## src/rtl/nrs_cmplx_mult_bank_pkg.sv

```systemverilog
// ---------------------------------------------------------------------------
// nb_iot_ce_pkg
// Shared constants and types for the NB-IoT channel-estimation datapath.
//   CE_WIDTH_R_I        : signed width of received I/Q samples
//   CE_PILOT_FLOAT_BITS : fractional bits of the pilot magnitude constant
//   INV_SQRT2           : 1/sqrt(2) in unsigned Q0.CE_PILOT_FLOAT_BITS (1448)
//   sample_t            : signed received sample
//   pilot_sign_t        : per-axis QPSK pilot sign encoding
// ---------------------------------------------------------------------------
package nb_iot_ce_pkg;

    localparam int CE_WIDTH_R_I        = 16;
    localparam int CE_PILOT_FLOAT_BITS = 11;

    localparam logic [CE_PILOT_FLOAT_BITS-1:0] INV_SQRT2 = 11'b10110101000;

    typedef logic signed [CE_WIDTH_R_I-1:0] sample_t;

    // Pilot bit 0 means +VALUE on that axis, 1 means -VALUE.
    typedef enum logic {
        SIGN_POS = 1'b0,
        SIGN_NEG = 1'b1
    } pilot_sign_t;

endpackage

```

## src/rtl/nrs_cmplx_mult_bank_sign_mac.sv

```systemverilog
// ---------------------------------------------------------------------------
// cmplx_sign_mac
// Two-stage datapath computing rx * conj(pilot) for a QPSK pilot of
// magnitude VALUE per axis.
//   Stage 1 (registered, on en): sign-controlled add/sub of rx_r/rx_i.
//   Stage 2 (combinational from stage-1 regs): scale by VALUE and drop
//   PILOT_FLOAT_BITS fraction bits; the caller registers the result.
// Ports:
//   clk, rst        clock, synchronous active-high reset
//   en              capture rx_r/rx_i/nrs_r/nrs_i/wr_addr this edge
//   wr_addr         destination entry, carried alongside the data
//   rx_r, rx_i      signed received sample
//   nrs_r, nrs_i    pilot sign per axis (0 = +, 1 = -)
//   out_valid       stage-1 holds a sample (stage-2 result is meaningful)
//   out_addr        entry address for the stage-2 result
//   out_r, out_i    scaled result, WIDTH_R_I+1 signed
// Configuration macro: CMPLX_MULT_ROUND_EN selects round-half-up instead of
// floor when dropping the fraction bits.
// ---------------------------------------------------------------------------
module cmplx_sign_mac
    import nb_iot_ce_pkg::*;
#(
    parameter int                            WIDTH_R_I        = CE_WIDTH_R_I,
    parameter int                            PILOT_FLOAT_BITS = CE_PILOT_FLOAT_BITS,
    parameter logic [PILOT_FLOAT_BITS-1:0]   VALUE            = INV_SQRT2,
    parameter int                            ADDR_W           = 2
) (
    input  logic                        clk,
    input  logic                        rst,
    input  logic                        en,
    input  logic [ADDR_W-1:0]           wr_addr,
    input  logic signed [WIDTH_R_I-1:0] rx_r,
    input  logic signed [WIDTH_R_I-1:0] rx_i,
    input  logic                        nrs_r,
    input  logic                        nrs_i,
    output logic                        out_valid,
    output logic [ADDR_W-1:0]           out_addr,
    output logic signed [WIDTH_R_I:0]   out_r,
    output logic signed [WIDTH_R_I:0]   out_i
);

    // Two extra bits: (-2^(W-1)) + (-2^(W-1)) negated is +2^W, which needs
    // W+2 signed bits.
    localparam int SW = WIDTH_R_I + 2;
    // |sum| <= 2^W and VALUE < 2^F, so product plus rounding constant stays
    // below 2^(W+F) and fits W+F+1 signed bits.
    localparam int PW = WIDTH_R_I + PILOT_FLOAT_BITS + 1;

    localparam logic signed [PW-1:0] SCALE = PW'({1'b0, VALUE});

    pilot_sign_t          sgn_r;
    pilot_sign_t          sgn_i;
    logic signed [SW-1:0] xr;
    logic signed [SW-1:0] xi;
    logic signed [SW-1:0] term_a;
    logic signed [SW-1:0] term_b;
    logic signed [SW-1:0] term_c;
    logic signed [SW-1:0] term_d;
    logic signed [SW-1:0] sr_d;
    logic signed [SW-1:0] si_d;

    logic signed [SW-1:0] sr_q;
    logic signed [SW-1:0] si_q;
    logic [ADDR_W-1:0]    addr_q;
    logic                 valid_q;

    logic signed [PW-1:0] prod_r;
    logic signed [PW-1:0] prod_i;
    logic signed [PW-1:0] adj_r;
    logic signed [PW-1:0] adj_i;
    logic                 unused_frac;

    // Stage 1: sr = s_r*rx_r + s_i*rx_i, si = s_r*rx_i - s_i*rx_r
    always_comb begin
        sgn_r  = pilot_sign_t'(nrs_r);
        sgn_i  = pilot_sign_t'(nrs_i);
        xr     = {{2{rx_r[WIDTH_R_I-1]}}, rx_r};
        xi     = {{2{rx_i[WIDTH_R_I-1]}}, rx_i};
        term_a = (sgn_r == SIGN_NEG) ? -xr : xr;
        term_b = (sgn_i == SIGN_NEG) ? -xi : xi;
        term_c = (sgn_r == SIGN_NEG) ? -xi : xi;
        term_d = (sgn_i == SIGN_NEG) ? -xr : xr;
        sr_d   = term_a + term_b;
        si_d   = term_c - term_d;
    end

    always_ff @(posedge clk) begin
        if (rst) begin
            sr_q    <= '0;
            si_q    <= '0;
            addr_q  <= '0;
            valid_q <= 1'b0;
        end else begin
            valid_q <= en;
            if (en) begin
                sr_q   <= sr_d;
                si_q   <= si_d;
                addr_q <= wr_addr;
            end
        end
    end

    // Stage 2: scale and drop fraction bits (arithmetic shift = floor)
    always_comb begin
        prod_r = PW'(sr_q) * SCALE;
        prod_i = PW'(si_q) * SCALE;
`ifdef CMPLX_MULT_ROUND_EN
        adj_r  = prod_r + (PW'(1) <<< (PILOT_FLOAT_BITS - 1));
        adj_i  = prod_i + (PW'(1) <<< (PILOT_FLOAT_BITS - 1));
`else
        adj_r  = prod_r;
        adj_i  = prod_i;
`endif
        out_r  = adj_r[PW-1:PILOT_FLOAT_BITS];
        out_i  = adj_i[PW-1:PILOT_FLOAT_BITS];
    end

    // Fraction bits are intentionally discarded.
    assign unused_frac = ^{adj_r[PILOT_FLOAT_BITS-1:0], adj_i[PILOT_FLOAT_BITS-1:0]};

    assign out_valid = valid_q;
    assign out_addr  = addr_q;

endmodule

```

## src/rtl/nrs_cmplx_mult_bank.sv

```systemverilog
// ---------------------------------------------------------------------------
// nrs_cmplx_mult_bank
// LS channel-estimate stage: multiplies each received NRS sample by the
// conjugate QPSK pilot, stores the result in a DEPTH-entry estimate bank and
// serves registered reads to the interpolator.
// Ports:
//   clk, rst              clock, synchronous active-high reset
//   en, wr_addr           sample valid and destination entry
//   rx_r, rx_i            signed received sample (WIDTH_R_I)
//   nrs_r, nrs_i          pilot sign per axis (0 = +VALUE, 1 = -VALUE)
//   clr                   invalidate whole bank and flush in-flight writes
//   rd_en, rd_addr        read request
//   real_part, imag_part  registered read data (WIDTH_R_I+1 signed)
//   rd_valid              read hit a valid entry (one-cycle pulse)
//   entry_valid           per-entry valid bitmap
//   all_valid             every entry valid
// Write latency is two edges (capture, then bank write). Reads see the bank
// state before the same edge's write (no bypass).
// Configuration macro: CMPLX_MULT_ROUND_EN (round-half-up scaling, handled
// inside cmplx_sign_mac).
// ---------------------------------------------------------------------------
module nrs_cmplx_mult_bank
    import nb_iot_ce_pkg::*;
#(
    parameter int                          WIDTH_R_I        = CE_WIDTH_R_I,
    parameter int                          PILOT_FLOAT_BITS = CE_PILOT_FLOAT_BITS,
    parameter logic [PILOT_FLOAT_BITS-1:0] VALUE            = INV_SQRT2,
    parameter int                          DEPTH            = 4,
    localparam int                         ADDR_W           = $clog2(DEPTH)
) (
    input  logic                        clk,
    input  logic                        rst,
    input  logic                        en,
    input  logic [ADDR_W-1:0]           wr_addr,
    input  logic signed [WIDTH_R_I-1:0] rx_r,
    input  logic signed [WIDTH_R_I-1:0] rx_i,
    input  logic                        nrs_r,
    input  logic                        nrs_i,
    input  logic                        clr,
    input  logic                        rd_en,
    input  logic [ADDR_W-1:0]           rd_addr,
    output logic signed [WIDTH_R_I:0]   real_part,
    output logic signed [WIDTH_R_I:0]   imag_part,
    output logic                        rd_valid,
    output logic [DEPTH-1:0]            entry_valid,
    output logic                        all_valid
);

    logic                      s2_valid;
    logic [ADDR_W-1:0]         s2_addr;
    logic signed [WIDTH_R_I:0] s2_r;
    logic signed [WIDTH_R_I:0] s2_i;
    logic                      wr_fire;

    logic signed [WIDTH_R_I:0] bank_r [DEPTH];
    logic signed [WIDTH_R_I:0] bank_i [DEPTH];

    cmplx_sign_mac #(
        .WIDTH_R_I        (WIDTH_R_I),
        .PILOT_FLOAT_BITS (PILOT_FLOAT_BITS),
        .VALUE            (VALUE),
        .ADDR_W           (ADDR_W)
    ) u_mac (
        .clk       (clk),
        .rst       (rst),
        .en        (en),
        .wr_addr   (wr_addr),
        .rx_r      (rx_r),
        .rx_i      (rx_i),
        .nrs_r     (nrs_r),
        .nrs_i     (nrs_i),
        .out_valid (s2_valid),
        .out_addr  (s2_addr),
        .out_r     (s2_r),
        .out_i     (s2_i)
    );

    // clr and rst both kill the sample currently leaving stage 1; a sample
    // captured on the clr edge itself survives into the new frame.
    always_comb begin
        wr_fire = s2_valid && !clr && !rst;
    end

    // Bank storage carries no reset; validity lives in entry_valid.
    always_ff @(posedge clk) begin
        if (wr_fire) begin
            bank_r[s2_addr] <= s2_r;
            bank_i[s2_addr] <= s2_i;
        end
    end

    always_ff @(posedge clk) begin
        if (rst) begin
            entry_valid <= '0;
        end else if (clr) begin
            entry_valid <= '0;
        end else if (wr_fire) begin
            entry_valid[s2_addr] <= 1'b1;
        end
    end

    always_comb begin
        all_valid = &entry_valid;
    end

    // Registered read: sees pre-edge bank contents and valid bits.
    always_ff @(posedge clk) begin
        if (rst) begin
            real_part <= '0;
            imag_part <= '0;
            rd_valid  <= 1'b0;
        end else begin
            rd_valid <= rd_en && entry_valid[rd_addr];
            if (rd_en) begin
                real_part <= bank_r[rd_addr];
                imag_part <= bank_i[rd_addr];
            end
        end
    end

endmodule

```

## config.mk

```make
export PLATFORM = ihp-sg13g2
export DESIGN_NAME = nrs_cmplx_mult_bank
export DESIGN_NICKNAME = d
export VERILOG_FILES = /design/src/rtl/nrs_cmplx_mult_bank_pkg.sv /design/src/rtl/nrs_cmplx_mult_bank_sign_mac.sv /design/src/rtl/nrs_cmplx_mult_bank.sv
export SDC_FILE = /design/constraint.sdc
export NUM_CORES = 1
export LEC_CHECK = 0
export ABC_AREA = 1
export BUFFER_PORTS_ARGS = -buffer_cell sg13g2_buf_2
export CORE_ASPECT_RATIO = 0.75
export CORE_MARGIN = 30
export CORE_UTILIZATION = 55
export DETAILED_ROUTE_END_ITERATION = 7
export PLACE_DENSITY = 0.73
export SYNTH_ARGS = -nofsm -noshare
export SYNTH_HDL_FRONTEND = slang
export SYNTH_SLANG_ARGS = --single-unit
```

## constraint.sdc

```tcl
create_clock -name clk -period 3.6 [get_ports clk]
set_input_delay 0.9 -clock clk [delete_from_list [all_inputs] [get_ports clk]]
set_output_delay 0.9 -clock clk [all_outputs]
set_load 0.02 [all_outputs]
```

## ihp-sg13g2_excerpts/config.mk

```make
# Excerpt of ihp-sg13g2/config.mk
# A value set with ?= is a default, which the design's own settings replace.
export DONT_USE_CELLS += \
sg13g2_lgcp_1 \
sg13g2_sighold \
sg13g2_slgcp_1 \
sg13g2_dfrbp_2
export CORE_MARGIN ?= 17.5
export PLACE_DENSITY ?= 0.65
export MIN_ROUTING_LAYER    ?= Metal2
export MAX_ROUTING_LAYER    ?= Metal5
```

## ihp-sg13g2_excerpts/tech.lef

```lef
# Excerpt of ihp-sg13g2/lef/sg13g2_tech.lef
LAYER Metal1
  TYPE ROUTING ;
  DIRECTION HORIZONTAL ;
  PITCH 0.42 ;
  WIDTH 0.16 ;
END Metal1
LAYER Metal2
  TYPE ROUTING ;
  DIRECTION VERTICAL ;
  PITCH 0.48 ;
  WIDTH 0.20 ;
END Metal2
LAYER Metal3
  TYPE ROUTING ;
  DIRECTION HORIZONTAL ;
  PITCH 0.42 ;
  WIDTH 0.20 ;
END Metal3
LAYER Metal4
  TYPE ROUTING ;
  DIRECTION VERTICAL ;
  PITCH 0.48 ;
  WIDTH 0.20 ;
END Metal4
LAYER Metal5
  TYPE ROUTING ;
  DIRECTION HORIZONTAL ;
  PITCH 0.42 ;
  WIDTH 0.20 ;
END Metal5
# Excerpt of ihp-sg13g2/lef/sg13g2_stdcell.lef
SITE CoreSite
  CLASS CORE ;
  SIZE 0.48 BY 3.78 ;
END CoreSite
```

## ihp-sg13g2_excerpts/setRC.tcl

```tcl
# Excerpt of ihp-sg13g2/setRC.tcl
# Resistance in kohm and capacitance in pF, per um of wire. Final timing uses extracted values instead.
set_layer_rc -layer Metal2 -resistance 2.53519E-03 -capacitance 1.69121E-04
set_layer_rc -layer Metal3 -resistance 1.54329E-03 -capacitance 1.82832E-04
set_layer_rc -layer Metal4 -resistance 6.31424E-04 -capacitance 1.66454E-04
set_layer_rc -layer Metal5 -resistance 6.84051E-04 -capacitance 8.57431E-05
set_wire_rc -signal -resistance 2.07259E-03 -capacitance 1.73072E-04
set_wire_rc -clock -resistance 2.48603E-03 -capacitance 1.44812E-04
```

## ihp-sg13g2_excerpts/cells.lib

```liberty
/* Parts of the Liberty data used for synthesis and timing (excerpt, values as in the source). It
   holds, for a selection of cell families, the type with the most total area after synthesis of run
   1. Some cells of the worst setup path after layout of run 1 are included. Delay tables are given
   for some arcs of that path, cut to the rows and columns near its slews and loads. Everything else
   is left out. */
/* ihp-sg13g2/lib/sg13g2_stdcell_typ_1p20V_25C.lib */
library (sg13g2_stdcell_typ_1p20V_25C) {
  delay_model : table_lookup;
  capacitive_load_unit (1,pf);
  leakage_power_unit : "1pW";
  time_unit : "1ns";
  voltage_unit : "1V";
  nom_temperature : 25;
  nom_voltage : 1.2;
  operating_conditions (sg13g2_stdcell_typ_1p20V_25C) {
    process : 1;
    temperature : 25;
    voltage : 1.2;
  }
  lu_table_template (TIMING_DELAY_7x7ds1) {
    variable_1 : input_net_transition;
    variable_2 : total_output_net_capacitance;
  }
  cell (sg13g2_a21oi_1) {
    area : 9.072;
    cell_leakage_power : 114.477;
    pin (Y) {
      direction : "output";
      function : "!((A1*A2)+B1)";
      timing () {
        related_pin : "A1";
        timing_sense : negative_unate;
        timing_type : combinational;
        cell_rise (TIMING_DELAY_7x7ds1) {
          index_1 ("0.0186, 0.0966");
          index_2 ("0.001, 0.0234");
          values ( \
            "0.0469102, 0.178703", \
            "0.0726478, 0.211162" \
          );
        }
      }
    }
    pin (A1) {
      direction : "input";
      capacitance : 0.00301392;
      rise_capacitance : 0.00298592;
      fall_capacitance : 0.00304192;
    }
    pin (A2) {
      direction : "input";
      capacitance : 0.00304949;
      rise_capacitance : 0.00309582;
      fall_capacitance : 0.00300316;
    }
    pin (B1) {
      direction : "input";
      capacitance : 0.00287829;
      rise_capacitance : 0.0029488;
      fall_capacitance : 0.00280779;
    }
  }
  cell (sg13g2_dfrbpq_1) {
    area : 48.9888;
    cell_leakage_power : 510.516;
    pin (Q) {
      direction : "output";
      function : "IQ";
    }
    pin (CLK) {
      direction : "input";
      capacitance : 0.00276968;
      rise_capacitance : 0.00296935;
      fall_capacitance : 0.00253673;
    }
    pin (D) {
      direction : "input";
      capacitance : 0.00141962;
      rise_capacitance : 0.00140953;
      fall_capacitance : 0.00142972;
    }
    pin (RESET_B) {
      direction : "input";
      capacitance : 0.00508666;
      rise_capacitance : 0.00509659;
      fall_capacitance : 0.00507838;
    }
    ff (IQ,IQN) {
      clear : "RESET_B'";
      clocked_on : "CLK";
      next_state : "D";
    }
  }
  cell (sg13g2_inv_1) {
    area : 5.4432;
    pin (Y) {
      direction : "output";
      function : "!(A)";
      timing () {
        related_pin : "A";
        timing_sense : negative_unate;
        timing_type : combinational;
        cell_rise (TIMING_DELAY_7x7ds1) {
          index_1 ("0.0186, 0.0966, 0.174");
          index_2 ("0.001, 0.0234");
          values ( \
            "0.0205647, 0.0848969", \
            "0.0398334, 0.127379", \
            "0.0494593, 0.16103" \
          );
        }
      }
    }
    pin (A) {
      direction : "input";
      capacitance : 0.00286745;
      rise_capacitance : 0.0029192;
      fall_capacitance : 0.00281571;
    }
  }
  cell (sg13g2_nand2_1) {
    area : 7.2576;
    cell_leakage_power : 81.2456;
    pin (Y) {
      direction : "output";
      function : "!(A*B)";
    }
    pin (A) {
      direction : "input";
      capacitance : 0.00288593;
      rise_capacitance : 0.00292764;
      fall_capacitance : 0.00284422;
    }
    pin (B) {
      direction : "input";
      capacitance : 0.00297812;
      rise_capacitance : 0.00309603;
      fall_capacitance : 0.0028602;
    }
  }
  cell (sg13g2_nand2_2) {
    area : 10.8864;
    pin (Y) {
      direction : "output";
      function : "!(A*B)";
      timing () {
        related_pin : "A";
        timing_sense : negative_unate;
        timing_type : combinational;
        cell_rise (TIMING_DELAY_7x7ds1) {
          index_1 ("0.0966, 0.174");
          index_2 ("0.001, 0.0468, 0.078");
          values ( \
            "0.0389719, 0.129352, 0.17423", \
            "0.0479238, 0.162963, 0.213153" \
          );
        }
      }
    }
    pin (A) {
      direction : "input";
      capacitance : 0.00559162;
      rise_capacitance : 0.00568422;
      fall_capacitance : 0.00549903;
    }
    pin (B) {
      direction : "input";
      capacitance : 0.00571313;
      rise_capacitance : 0.00595231;
      fall_capacitance : 0.00547395;
    }
  }
  cell (sg13g2_nor2_1) {
    area : 7.2576;
    pin (Y) {
      direction : "output";
      function : "!(A+B)";
      timing () {
        related_pin : "B";
        timing_sense : negative_unate;
        timing_type : combinational;
        cell_fall (TIMING_DELAY_7x7ds1) {
          index_1 ("0.0966, 0.174");
          index_2 ("0.001, 0.0234");
          values ( \
            "0.0431965, 0.119781", \
            "0.0545436, 0.154157" \
          );
        }
      }
    }
    pin (A) {
      direction : "input";
      capacitance : 0.00304068;
      rise_capacitance : 0.00301218;
      fall_capacitance : 0.00306918;
    }
    pin (B) {
      direction : "input";
      capacitance : 0.00291906;
      rise_capacitance : 0.00299277;
      fall_capacitance : 0.00284534;
    }
  }
  cell (sg13g2_xnor2_1) {
    area : 14.5152;
    cell_leakage_power : 194.767;
    pin (Y) {
      direction : "output";
      function : "!(A^B)";
    }
    pin (A) {
      direction : "input";
      capacitance : 0.00562179;
      rise_capacitance : 0.00565498;
      fall_capacitance : 0.0055886;
    }
    pin (B) {
      direction : "input";
      capacitance : 0.00508831;
      rise_capacitance : 0.00510961;
      fall_capacitance : 0.00506701;
    }
  }
}
```

# ---- Cells and area after synthesis of run 1, for the excerpt's cell types
# cell count area_um2
set synth_cells_by_type {}
lappend synth_cells_by_type {dfrbpq_1 213 10434.6}
lappend synth_cells_by_type {a21oi_1 343 3111.7}
lappend synth_cells_by_type {nand2_1 417 3026.4}
lappend synth_cells_by_type {xnor2_1 201 2917.6}
lappend synth_cells_by_type {nor2_1 270 1959.6}
lappend synth_cells_by_type {inv_1 239 1300.9}
lappend synth_cells_by_type {nand2_2 80 870.9}
lappend synth_cells_by_type {{other types (28)} 827 9540.5}
lappend synth_cells_by_type {total 2590 33162.2}

# ---- Slew, load and delay along the final worst setup path of run 1
# Extracted parasitics: loads include the wires, and delays are computed at the effective capacitance, not at the whole load.
dict set report layout_path_start {
  kind {input port to flip-flop}
  input_arrival_ns 0.9000
}
# cell pins edges wire_delay_in_ns input_transition_ns fanout output_load_pF cell_delay_ns t_out_ns
set layout_arcs {}
lappend layout_arcs {buf_2 A->X fall->fall 0.0000 0.0001 5 0.0278 0.0881 0.9881}
lappend layout_arcs {nor2_2 A->Y fall->rise 0.0003 0.0538 3 0.0141 0.0908 1.0792}
lappend layout_arcs {nand3_1 A->Y rise->fall 0.0001 0.0768 3 0.0193 0.1813 1.2606}
lappend layout_arcs {nor2_2 B->Y fall->rise 0.0003 0.1811 2 0.0125 0.1146 1.3755}
lappend layout_arcs {nand2_2 A->Y rise->fall 0.0001 0.0930 2 0.0139 0.0815 1.4571}
lappend layout_arcs {nor2_2 B->Y fall->rise 0.0001 0.0627 2 0.0128 0.0826 1.5398}
lappend layout_arcs {xnor2_1 B->Y rise->fall 0.0001 0.0742 2 0.0079 0.0919 1.6319}
lappend layout_arcs {a21oi_1 A1->Y fall->rise 0.0000 0.0647 2 0.0108 0.1212 1.7531}
lappend layout_arcs {nor2_1 B->Y rise->fall 0.0001 0.1125 2 0.0072 0.0681 1.8213}
lappend layout_arcs {inv_1 A->Y fall->rise 0.0000 0.0498 3 0.0116 0.0631 1.8844}
lappend layout_arcs {nand2_1 A->Y rise->fall 0.0001 0.0586 1 0.0071 0.0700 1.9545}
lappend layout_arcs {inv_2 A->Y fall->rise 0.0001 0.0566 2 0.0080 0.0377 1.9923}
lappend layout_arcs {nand3_1 C->Y rise->fall 0.0001 0.0298 2 0.0080 0.1031 2.0955}
lappend layout_arcs {nand2_1 A->Y fall->rise 0.0001 0.0927 2 0.0087 0.0719 2.1674}
lappend layout_arcs {nand3b_1 B->Y rise->fall 0.0001 0.0568 2 0.0123 0.1391 2.3066}
lappend layout_arcs {nand2_2 A->Y fall->rise 0.0001 0.1251 2 0.0108 0.0634 2.3701}
lappend layout_arcs {nand3_1 A->Y rise->fall 0.0001 0.0495 3 0.0171 0.1551 2.5253}
lappend layout_arcs {nand2_2 A->Y fall->rise 0.0003 0.1659 2 0.0071 0.0620 2.5876}
lappend layout_arcs {nand3_1 A->Y rise->fall 0.0000 0.0498 3 0.0154 0.1442 2.7318}
lappend layout_arcs {nand2b_1 B->Y fall->rise 0.0003 0.1476 2 0.0136 0.1149 2.8470}
lappend layout_arcs {nand2_2 A->Y rise->fall 0.0001 0.0895 1 0.0044 0.0556 2.9027}
lappend layout_arcs {nand2_1 A->Y fall->rise 0.0001 0.0384 1 0.0072 0.0472 2.9500}
lappend layout_arcs {nand2_2 A->Y rise->fall 0.0001 0.0451 1 0.0041 0.0422 2.9922}
lappend layout_arcs {nor2b_2 B_N->Y fall->fall 0.0000 0.0317 1 0.0063 0.0832 3.0754}
lappend layout_arcs {nor2_2 B->Y fall->rise 0.0000 0.0276 1 0.0031 0.0399 3.1154}
dict set report layout_capture {
  arrival_time_ns 3.1154
  required_time_ns 3.7365
  path_slack_ns 0.6212
}

==> results of run 1 <==
==> routing by layer <==
layer | up-vias | part of all wire [%]
Metal1 | 8823 | -
Metal2 | 6798 | 54
Metal3 | 235 | 44
Metal4 | 0 | 2.1
Metal5 | - | 0
==> sequential cells by signal, summed over array words and instances (netlist names), 2 cells and up <==
signal and flops:
u_mac.si_q 18, u_mac.out_addr 2, entry_valid 4, u_mac.sr_q 17
real_part 17, bank_i 68, imag_part 17, bank_r 68
==> kinds of logic after synthesis <==
family                    count (synthesis)  synth area share (%)
muxes                                    34                 1.860
buffers and inverters                   400                 10.89
AOI/OAI and AO/OA                       530                 15.06
and+or+nand+nor                        1101                 27.09
other                                     1               0.02189
xor gates and xnor gates                311                 13.61
DFF                                     213                 31.47
==> final cells by class <==
class	count	share of cell area, %
clock buffers	34	4.236
inverters	260	4.059
multi-input cells	1976	53.25
flip-flops and latches	213	29.07
tie cells	213	4.307
repair buffers	229	5.076
==> through the flow <==
| step | power (mW) | hold WS (ps) | util (%) | instances |
|---|---|---|---|---|
| 6_report | 10.21 | 291.7 | 59.87 | 2925 |
| 5_1_grt | 10.85 | 311.7 | 59.87 | 2925 |
| 4_1_cts | 10.25 | 291.4 | 59.87 | 2925 |
| 3_5_place_dp | 8.157 | 282.6 | 57.33 | 2891 |
| 3_3_place_gp | 8.023 | 279.0 | 57.33 | 2891 |
| 2_1_floorplan | 7.437 | 268.7 | - | 2802 |
==> layout by cell type, fill, tap and decap left out, drive strengths merged, types with 26 or more instances in the layout <==
| master | netlist | layout |
|---|---|---|
| nand2 | 497 | 497 |
| a21oi | 346 | 346 |
| nor2 | 293 | 293 |
| buf | 140 | 263 |
| inv | 260 | 260 |
| dfrbpq | 213 | 213 |
| tiehi | 1 | 213 |
| xnor2 | 201 | 201 |
| o21ai | 119 | 119 |
| nand2b | 116 | 116 |
| xor2 | 110 | 110 |
| nand3 | 100 | 100 |
| a22oi | 38 | 38 |
| nor2b | 38 | 38 |
| and2 | 35 | 35 |
| mux2 | 34 | 34 |
| a21o | 26 | 26 |
==> power by group <==
| part | switching [mW] | internal [mW] | total [mW] |
|---|---|---|---|
| Sequential | 0.224 | 4.02 | 4.25 |
| Combinational | 2.36 | 1.54 | 3.90 |
| Clock | 0.716 | 1.35 | 2.07 |
==> worst min-delay path, stage by stage (launching register included) <==
cell and delay [ps]:
dfrbpq_1 170, nand2_1 40, nand2_1 40
==> final timing paths <==
kind                                       end  slack (ps)  depth (start not counted)
worst min-delay path             bank_i[1][15]         290                          2
worst max-delay path            u_mac.si_q[16]         620                         25
worst min register to register   bank_i[1][15]         290                          2
worst max register to register   bank_i[2][15]         870                         26
==> impl_metrics.env, run 1 <==
export IMPL_portBuffers=82
export IMPL_cp_slowest_stage_delay_ps=180
export IMPL_hp_class="reg2reg"
export IMPL_detailed_place_hpwl_um=46790
export IMPL_routed_wl_metal4_um=1217
export IMPL_cpMostUsedCell="nand2_2"
export IMPL_n_antenna_cell=0
export IMPL_track_usage_pct=7.945
export IMPL_syn_inst=2590
export IMPL_drt_wl_total_um=56680
export IMPL_skew_ps=9.432
export IMPL_io_pins=83
export IMPL_drc_errors=0
export IMPL_vias=15860
export IMPL_fillers=3402
export IMPL_grt_use_metal3_pct=12.74
export IMPL_cp_slowest_cell="nand3_1"
export IMPL_rsz0062_at_grt="false"
export IMPL_gr_total_overflow=0
export IMPL_multi_input_area_um2=19110
export IMPL_synth_commonest_cells="417 x nand2_1, 343 x a21oi_1, 270 x nor2_1, 239 x inv_1, 213 x dfrbpq_1"
export IMPL_dpl_worst_slack_ps=367.6
export IMPL_arrival_ps=3120
export IMPL_yosys_warnings=1
export IMPL_cp_top_family="simple AND/OR/NAND/NOR gates"
export IMPL_antenna_found_initial=0
export IMPL_post_synth_top_count_cell="nand2_1"
export IMPL_hold_viol_final=0
export IMPL_avgSynthCellArea_um2=12.80
export IMPL_cp_data_required_time_ps=3740
export IMPL_peakVddDrop_v=0.01882
export IMPL_setup_ws_ps=621.2
export IMPL_place_area_um2=34370
export IMPL_synth_top_area_share_pct=31.47
export IMPL_grtUsagemetal4_pct=0.06867
export IMPL_cts_setup_buffers=0
export IMPL_end_kind="register"
export IMPL_use_metal2_pct=19.69
export IMPL_fp_coreArea_um2=59950
export IMPL_fp_dieH_um=272.7
export IMPL_path_clk_slew_ps=30
export IMPL_metal2_length_um=30620
export IMPL_design_area_um2=35890
export IMPL_synthFlopType="dfrbpq_1"
export IMPL_grt_busiest_layer="Metal2"
export IMPL_gp_congestion=0.4886
export IMPL_critPathBufInv=3
export IMPL_wl_per_cell_um=19.38
export IMPL_drt_iter0_drc=621
export IMPL_worst_setup_path_start_kind="input pin"
export IMPL_viasPerCell=5.421
export IMPL_setup_tns_ps=0
export IMPL_cts_tree="built"
export IMPL_ff_latch_area_um2=10430
export IMPL_worstSetupStartpoint="rx_i[0]"
export IMPL_grt_max_degree=9
export IMPL_num_rows=56
export IMPL_r2r_start="u_mac.si_q[5]"
export IMPL_clock_path_buffers=3
export IMPL_numClockSinks=213
export IMPL_antenna_left=0
export IMPL_taps=0
export IMPL_layout_nets=2968
export IMPL_grt_pass1_vias=15970
export IMPL_yosysSeqAreaShare_pct=31.47
export IMPL_yosysTopAreaCell="dfrbpq_1"
export IMPL_setup_viol=0
export IMPL_fmax_ghz=0.3357
export IMPL_post_route_period_util_pct=82.75
export IMPL_syn_cell_area_um2=33160
export IMPL_die_w_um=343.5
export IMPL_synth_cell_types=35
export IMPL_cts_buffers_inserted=32
export IMPL_power_per_cell_area_nw_per_um2=284.6
export IMPL_fin_crit_ps=2979
export IMPL_cts_root_buf="buf_16"
export IMPL_crit_type="in2reg"
export IMPL_ctsResizeCount=0
export IMPL_synth_seq_cells=213
export IMPL_initial_core_util_pct=55.32
export IMPL_crit_fanout=5
export IMPL_layout_drive_gt1_share_pct=8.855
export IMPL_cts_hold_buf=0
export IMPL_drtPass1Iterations=5
export IMPL_synthToLayoutAreaGrowth_pct=8.223
export IMPL_fanout_violations=0
export IMPL_clkLatencyLatePin_ps=260
export IMPL_hp_start="bank_i[1][15]"
export IMPL_p_leak_nw=1663
export IMPL_grt_pass1_wl_um=93810
export IMPL_tightest_slew_ps=878.9
export IMPL_cap_violations=0
export IMPL_route_metal3_wl_um=24850
export IMPL_netlist_top_cells_area="dfrbpq_1 31%, a21oi_1 9.4%, nand2_1 9.1%"
export IMPL_ctsHtreeMaxLevel=2
export IMPL_status="finished clean"
export IMPL_slew_headroom_pct=64.95
export IMPL_die_area_um2=93670
export IMPL_slew_viol_final=0
Power figures use the tool's default switching activity.
==> inputs of run 2 (changes only) <==
--- a/config.mk
+++ b/config.mk
@@ -11,7 +11,7 @@
 export CORE_MARGIN = 30
 export CORE_UTILIZATION = 55
 export DETAILED_ROUTE_END_ITERATION = 7
-export PLACE_DENSITY = 0.73
+export PLACE_DENSITY = 0.76
 export SYNTH_ARGS = -nofsm -noshare
 export SYNTH_HDL_FRONTEND = slang
 export SYNTH_SLANG_ARGS = --single-unit
==> constraint.sdc (replaced) <==
create_clock -name clk -period 2.5 [get_ports clk]
set_input_delay 0.625 -clock clk [delete_from_list [all_inputs] [get_ports clk]]
set_output_delay 0.625 -clock clk [all_outputs]
set_load 0.02 [all_outputs]
==> run 2 against run 1 <==
The run now ends with setup timing unresolved. Worst hold slack got worse by 0.59 ps. Count of clock-buffer cells in the layout unchanged. Critical path depth up 1. Non-clock buffer count up 354. Largest cell class unchanged. Die area stayed put. Total power increased by 57%. Cell count up 12%. Global-route usage increased by 0.54 points.
==> impl_metrics.env, run 2 (synthesis gave the netlist of run 1 again) <==
export IMPL_status="complete, but fails checks"
export IMPL_violations="setup timing"
export IMPL_rsz0062_at_grt="true"
export IMPL_detailed_place_hpwl_um=49340
export IMPL_place_inst=3097
export IMPL_cp_slowest_cell="nand3_1"
export IMPL_initial_core_util_pct=55.32
export IMPL_fp_dieH_um=272.7
export IMPL_worstRegToRegCells=27
export IMPL_slew_headroom_pct=87.78
export IMPL_num_rows=56
export IMPL_hold_path_depth=2
export IMPL_cpMostUsedCell="nor2_2"
export IMPL_die_w_um=343.5
export IMPL_portBuffers=82
export IMPL_power_per_cell_area_nw_per_um2=403.1
export IMPL_layout_common_cells="430 x buf_1, 320 x nand2_1, 318 x a21oi_1"
export IMPL_fanout_violations=0
export IMPL_gp_congestion=0.4863
export IMPL_hp_start="bank_r[3][15]"
export IMPL_stdcell_count=3279
export IMPL_clkLatencyLatePin_ps=250
export IMPL_ctsHtreeMaxLevel=2
export IMPL_setup_viol=18
export IMPL_p_leak_nw=1505
export IMPL_layout_nets=3322
export IMPL_cts_hold_buf=0
export IMPL_synthToLayoutAreaGrowth_pct=19.96
export IMPL_drtPass1Iterations=5
export IMPL_slew_viol_final=0
export IMPL_tightest_slew_ps=306.4
export IMPL_grt_max_degree=9
export IMPL_antenna_left=0
export IMPL_fin_crit_ps=2570
export IMPL_cp_slowest_stage_delay_ps=180
export IMPL_end_kind="register"
export IMPL_vias=17660
export IMPL_reg_top3="bank_i x68, bank_r x68, u_mac.si_q x18"
export IMPL_fmax_ghz=0.3891
export IMPL_crit_type="in2reg"
export IMPL_clock_path_buffers=3
export IMPL_r2r_start="u_mac.sr_q[8]"
export IMPL_cts_root_buf="buf_16"
export IMPL_hold_worst_slack_ps=291.1
export IMPL_crit_fanout=3
export IMPL_cts_buffers_inserted=32
export IMPL_grt_pass1_wl_um=100100
export IMPL_path_clk_slew_ps=30
export IMPL_setup_tns_ps=-507.7
export IMPL_setup_ws_ps=-69.94
export IMPL_cp_data_required_time_ps=2630
export IMPL_fp_coreArea_um2=59950
export IMPL_min_to="bank_r[3][15]"
export IMPL_taps=0
export IMPL_worst_setup_path_start_kind="input pin"
export IMPL_die_area_um2=93670
export IMPL_post_route_period_util_pct=102.8
export IMPL_drc_errors=0
export IMPL_hp_class="reg2reg"
export IMPL_final_common_cell="buf_1"
export IMPL_numClockSinks=213
export IMPL_drt_wl_total_um=64170
export IMPL_skew_ps=11.44
export IMPL_cts_tree="built"
export IMPL_antenna_found_initial=0
export IMPL_cp_top_family="simple AND/OR/NAND/NOR gates"
export IMPL_dpl_worst_slack_ps=-294.6
export IMPL_arrival_ps=2700
export IMPL_rr_endpoint="bank_r[2][16]"
export IMPL_peakVddDrop_v=0.01304
export IMPL_wl_per_cell_um=19.57
export IMPL_critPathBufInv=5
export IMPL_gr_total_overflow=0
export IMPL_grt_pass1_vias=17040
export IMPL_hold_viol_final=0
export IMPL_cap_violations=0
export IMPL_io_pins=83
export IMPL_reg2reg_slack_ps=-30
export IMPL_n_antenna_cell=0
export IMPL_drt_iter0_drc=785
export IMPL_track_usage_pct=8.484
export IMPL_viasPerCell=5.385
export IMPL_layout_drive_gt1_share_pct=16.19
[run 2: worst min-delay path, stage by stage, from the launching register on]
cell      delay (ps)
dfrbpq_1         170
nand2_1           40
nand2_1           40
[run 2: layout make-up]
cell class,count,area [um^2]
clock buffers,34,1520
fillers,3076,20160
flip-flops and latches,213,10490
repair buffers,583,4970
tie cells,213,1546
inverters,260,1493
multi-input cells,1976,19760
[run 2: worst max-delay path by stage]
stage	from	cells past startpoint	endpoint	slack, ps
floorplan	rx_r[0]	26	u_mac.sr_q[16]	-90
global placement	rx_i[0]	26	u_mac.si_q[16]	-210
detailed placement	rx_r[0]	28	u_mac.si_q[15]	-290
CTS	rx_i[0]	26	u_mac.si_q[16]	-5
global route	rx_i[1]	26	u_mac.si_q[16]	-250
finish	rx_i[1]	26	u_mac.si_q[16]	-70
[run 2: per-stage QoR]
step	power [mW]	util [%]	area (um^2)
floorplan	10.71	-	34750
global placement	11.74	60.20	36090
detailed placement	11.99	60.20	36090
CTS	15.11	63.07	37810
global route	16.98	66.37	39780
finish	16.04	66.37	39780
[run 2: what timing repair did]
action | CTS | global route
gates resized for setup | 18 | 229
setup buffers | 16 | 135
setup endpoints to repair | 41 | 89
pin swaps | 14 | 174
[run 2: report_power, final]
group | switching (mW) | internal [mW]
sequential | 0.354 | 5.81
combinational | 3.97 | 2.95
clock | 1.01 | 1.95
total | 5.33 | 10.7
[run 2: per-layer routing]
metal / GRT usage, % / vias to the layer above / routed length [um]
Metal1: - / 9534 / -
Metal4: 0.09155 / 2 / 2269
Metal5: 0 / - / 10
Metal2: 21.44 / 7730 / 35470
Metal3: 13.27 / 390 / 26430
==> inputs of run 3 (changes only) <==
==> constraint.sdc (replaced) <==
create_clock -name clk -period 2.5 [get_ports clk]
set_input_delay 0 -clock clk [delete_from_list [all_inputs] [get_ports clk]]
set_output_delay 0 -clock clk [all_outputs]
set_load 0.02 [all_outputs]
==> run 3 against run 2 <==
The run now ends clean. Wire length is 2.0% lower. Cell count is 4.9% lower. Sequential power hardly changed. Count of clock-buffer cells in the layout stayed put. Non-clock buffer count is 162 lower. Worst hold slack worse by 210 ps. Critical path depth is 1 higher. Utilization is 2.5 points lower. Via count is 2.7% lower. Sequential cell count stayed put. Largest cell class unchanged. Highest routed layer unchanged.
==> impl_metrics.env, run 3 (synthesis gave the netlist of run 1 again) <==
export IMPL_status="finished clean"
export IMPL_hp_start="rd_addr[0]"
export IMPL_use_metal2_pct=20.87
export IMPL_fillers=3211
export IMPL_detailed_place_hpwl_um=48460
export IMPL_end_kind="register"
export IMPL_grt_use_metal3_pct=12.96
export IMPL_cp_slowest_cell="dfrbpq_2"
export IMPL_worst_setup_path_start_kind="register"
export IMPL_clkLatencyLatePin_ps=250
export IMPL_rsz0062_at_grt="true"
export IMPL_arrival_ps=2590
export IMPL_power_frac_seq_pct=39.1
export IMPL_cp_top_family="simple AND/OR/NAND/NOR gates"
export IMPL_layout_nets=3160
export IMPL_fmax_ghz=0.4076
export IMPL_p_leak_nw=1568
export IMPL_path_clk_slew_ps=30
export IMPL_io_pins=83
export IMPL_hold_worst_slack_ps=85.09
export IMPL_fp_dieH_um=272.7
export IMPL_drtPass1Iterations=5
export IMPL_setup_viol=0
export IMPL_layout_drive_gt1_share_pct=15.78
export IMPL_r2r_start="u_mac.sr_q[8]"
export IMPL_grt_pass1_wl_um=96840
export IMPL_switching_share_pct=33.40
export IMPL_portBuffers=82
export IMPL_reg2reg_slack_ps=50
export IMPL_slew_headroom_pct=73.58
export IMPL_fin_crit_ps=2454
export IMPL_cts_root_buf="buf_16"
export IMPL_crit_type="reg2reg"
export IMPL_n_antenna_cell=0
export IMPL_rr_endpoint="bank_r[1][16]"
export IMPL_multi_input_area_um2=19670
export IMPL_final_common_cell="a21oi_1"
export IMPL_power_frac_clock_pct=18.9
export IMPL_crit_fanout=8
export IMPL_gr_total_overflow=0
export IMPL_slew_viol_final=0
export IMPL_drt_iter0_drc=899
export IMPL_wl_per_cell_um=20.18
export IMPL_p_sw_mw=5.255
export IMPL_cts_buffers_inserted=32
export IMPL_die_area_um2=93670
export IMPL_critPathBufInv=2
export IMPL_grt_busiest_layer="Metal2"
export IMPL_grt_max_degree=9
export IMPL_cp_data_required_time_ps=2640
export IMPL_antenna_left=0
export IMPL_taps=0
export IMPL_hold_viol_final=0
export IMPL_post_route_period_util_pct=98.14
export IMPL_track_usage_pct=8.281
export IMPL_numClockSinks=213
export IMPL_layout_common_cells="328 x a21oi_1, 325 x nand2_1, 282 x buf_1"
export IMPL_clock_path_buffers=3
export IMPL_hp_class="in2reg"
export IMPL_vias=17190
export IMPL_tightest_slew_ps=662.4
export IMPL_worstRegToRegCells=27
export IMPL_power_per_cell_area_nw_per_um2=410.8
export IMPL_ff_latch_area_um2=10490
export IMPL_peakVddDrop_v=0.01510
export IMPL_cellInternalPower_mw=10.48
export IMPL_drt_wl_total_um=62920
export IMPL_grtUsagemetal4_pct=0.1236
export IMPL_stdcell_count=3117
export IMPL_viasPerCell=5.514
export IMPL_drc_errors=0
export IMPL_grt_pass1_vias=16300
export IMPL_initial_core_util_pct=55.32
export IMPL_place_inst=2911
export IMPL_synthToLayoutAreaGrowth_pct=15.47
export IMPL_antenna_found_initial=0
export IMPL_die_w_um=343.5
export IMPL_fp_coreArea_um2=59950
export IMPL_cpMostUsedCell="nand2_2"
export IMPL_num_rows=56
export IMPL_cts_tree="built"
export IMPL_gp_congestion=0.4851
export IMPL_skew_ps=9.847
export IMPL_fanout_violations=0
export IMPL_p_comb_share_pct=41.9
export IMPL_cap_violations=0
export IMPL_ctsHtreeMaxLevel=2
export IMPL_cp_slowest_stage_delay_ps=240
export IMPL_reg_top3="bank_i x68, bank_r x68, u_mac.si_q x18"
export IMPL_hold_path_depth=4
export IMPL_min_to="rd_valid"
==> run 3: cell count changes in the layout (fill, tap and decap cells not counted), sizes merged <==
| cell | before | now |
|---|---|---|
| buf | 617 | 447 |
| dlygate4sd2 | 0 | 1 |
| dlygate4sd3 | 0 | 7 |
==> run 3: worst register-to-register path: stages (launching register included) <==
cell and delay [ps]:
dfrbpq_2 240, inv_1 90, nand2_2 60, nand3_1 150, nand2_1 70, xnor2_1 120, buf_1 110, nand2_2 60
nand2_2 40, xnor2_1 120, xnor2_1 170, xor2_1 180, nor2_2 60, nor2b_2 90, nand2_2 40, nand2_2 60
nand2_2 40, nand2_2 50, nand2_2 40, nand2_2 60, nand2_2 40, nand2_2 60, nand2_2 50, nand2_2 50
nand2_2 60, nand2_2 110, nand2_1 70, nand2_2 50
==> run 3: how the worst max path moves through the flow <==
stage	from	to	slack, ps	cells after the start
finish	u_mac.sr_q[8]	bank_r[1][16]	50	27
global route	u_mac.sr_q[8]	bank_r[1][15]	-180	25
CTS	u_mac.si_q[7]	bank_i[0][13]	-0.4	24
detailed placement	u_mac.si_q[7]	bank_i[0][13]	-130	23
global placement	u_mac.si_q[4]	bank_i[2][13]	80	27
floorplan	u_mac.sr_q[8]	bank_r[2][16]	290	26
==> run 3: area by class of cell <==
class / count / area share [%]
repair buffers: 421 / 9.334
clock buffers: 34 / 3.970
flip-flops and latches: 213 / 27.40
tie cells: 213 / 4.037
multi-input cells: 1976 / 51.36
inverters: 260 / 3.899
==> run 3: layer usage <==
metal	wire (um)	share of wire [%]	vias to the layer above
Metal1	-	-	9201
Metal5	22	0.035	-
Metal2	34050	54	7534
Metal4	2625	4.2	2
Metal3	26220	42	449
==> run 3: metrics by stage <==
| step | setup TNS, ps | cell area (um^2) | total power [mW] | setup slack (ps) | util, % |
|---|---|---|---|---|---|
| 2_1_floorplan | 0 | 34700 | 10.71 | 294.6 | - |
| 3_3_place_gp | 0 | 34580 | 11.58 | 80.62 | 57.69 |
| 3_5_place_dp | -708.8 | 34580 | 11.82 | -130.6 | 57.69 |
| 4_1_cts | -0.4188 | 36300 | 14.87 | -0.4188 | 60.56 |
| 5_1_grt | -3360 | 38290 | 16.64 | -177.8 | 63.88 |
| 6_report | 0 | 38290 | 15.73 | 46.44 | 63.88 |
==> run 3: power groups by stage <==
stage,clock [mW],sequential [mW],combinational [mW]
after floorplan,0,6.05,4.66
after global placement,0,6.14,5.45
after detailed placement,0,6.17,5.64
after CTS,3.00,6.15,5.72
after global routing,3.12,6.22,7.30
final,2.98,6.16,6.60
==> run 3: what timing repair did <==
action,CTS,global route
hold buffers,8,0
setup buffers,5,160
gates resized for setup,13,214
endpoints found under the hold margin,10,0
endpoints found under the setup margin,23,90
pin swaps,4,174
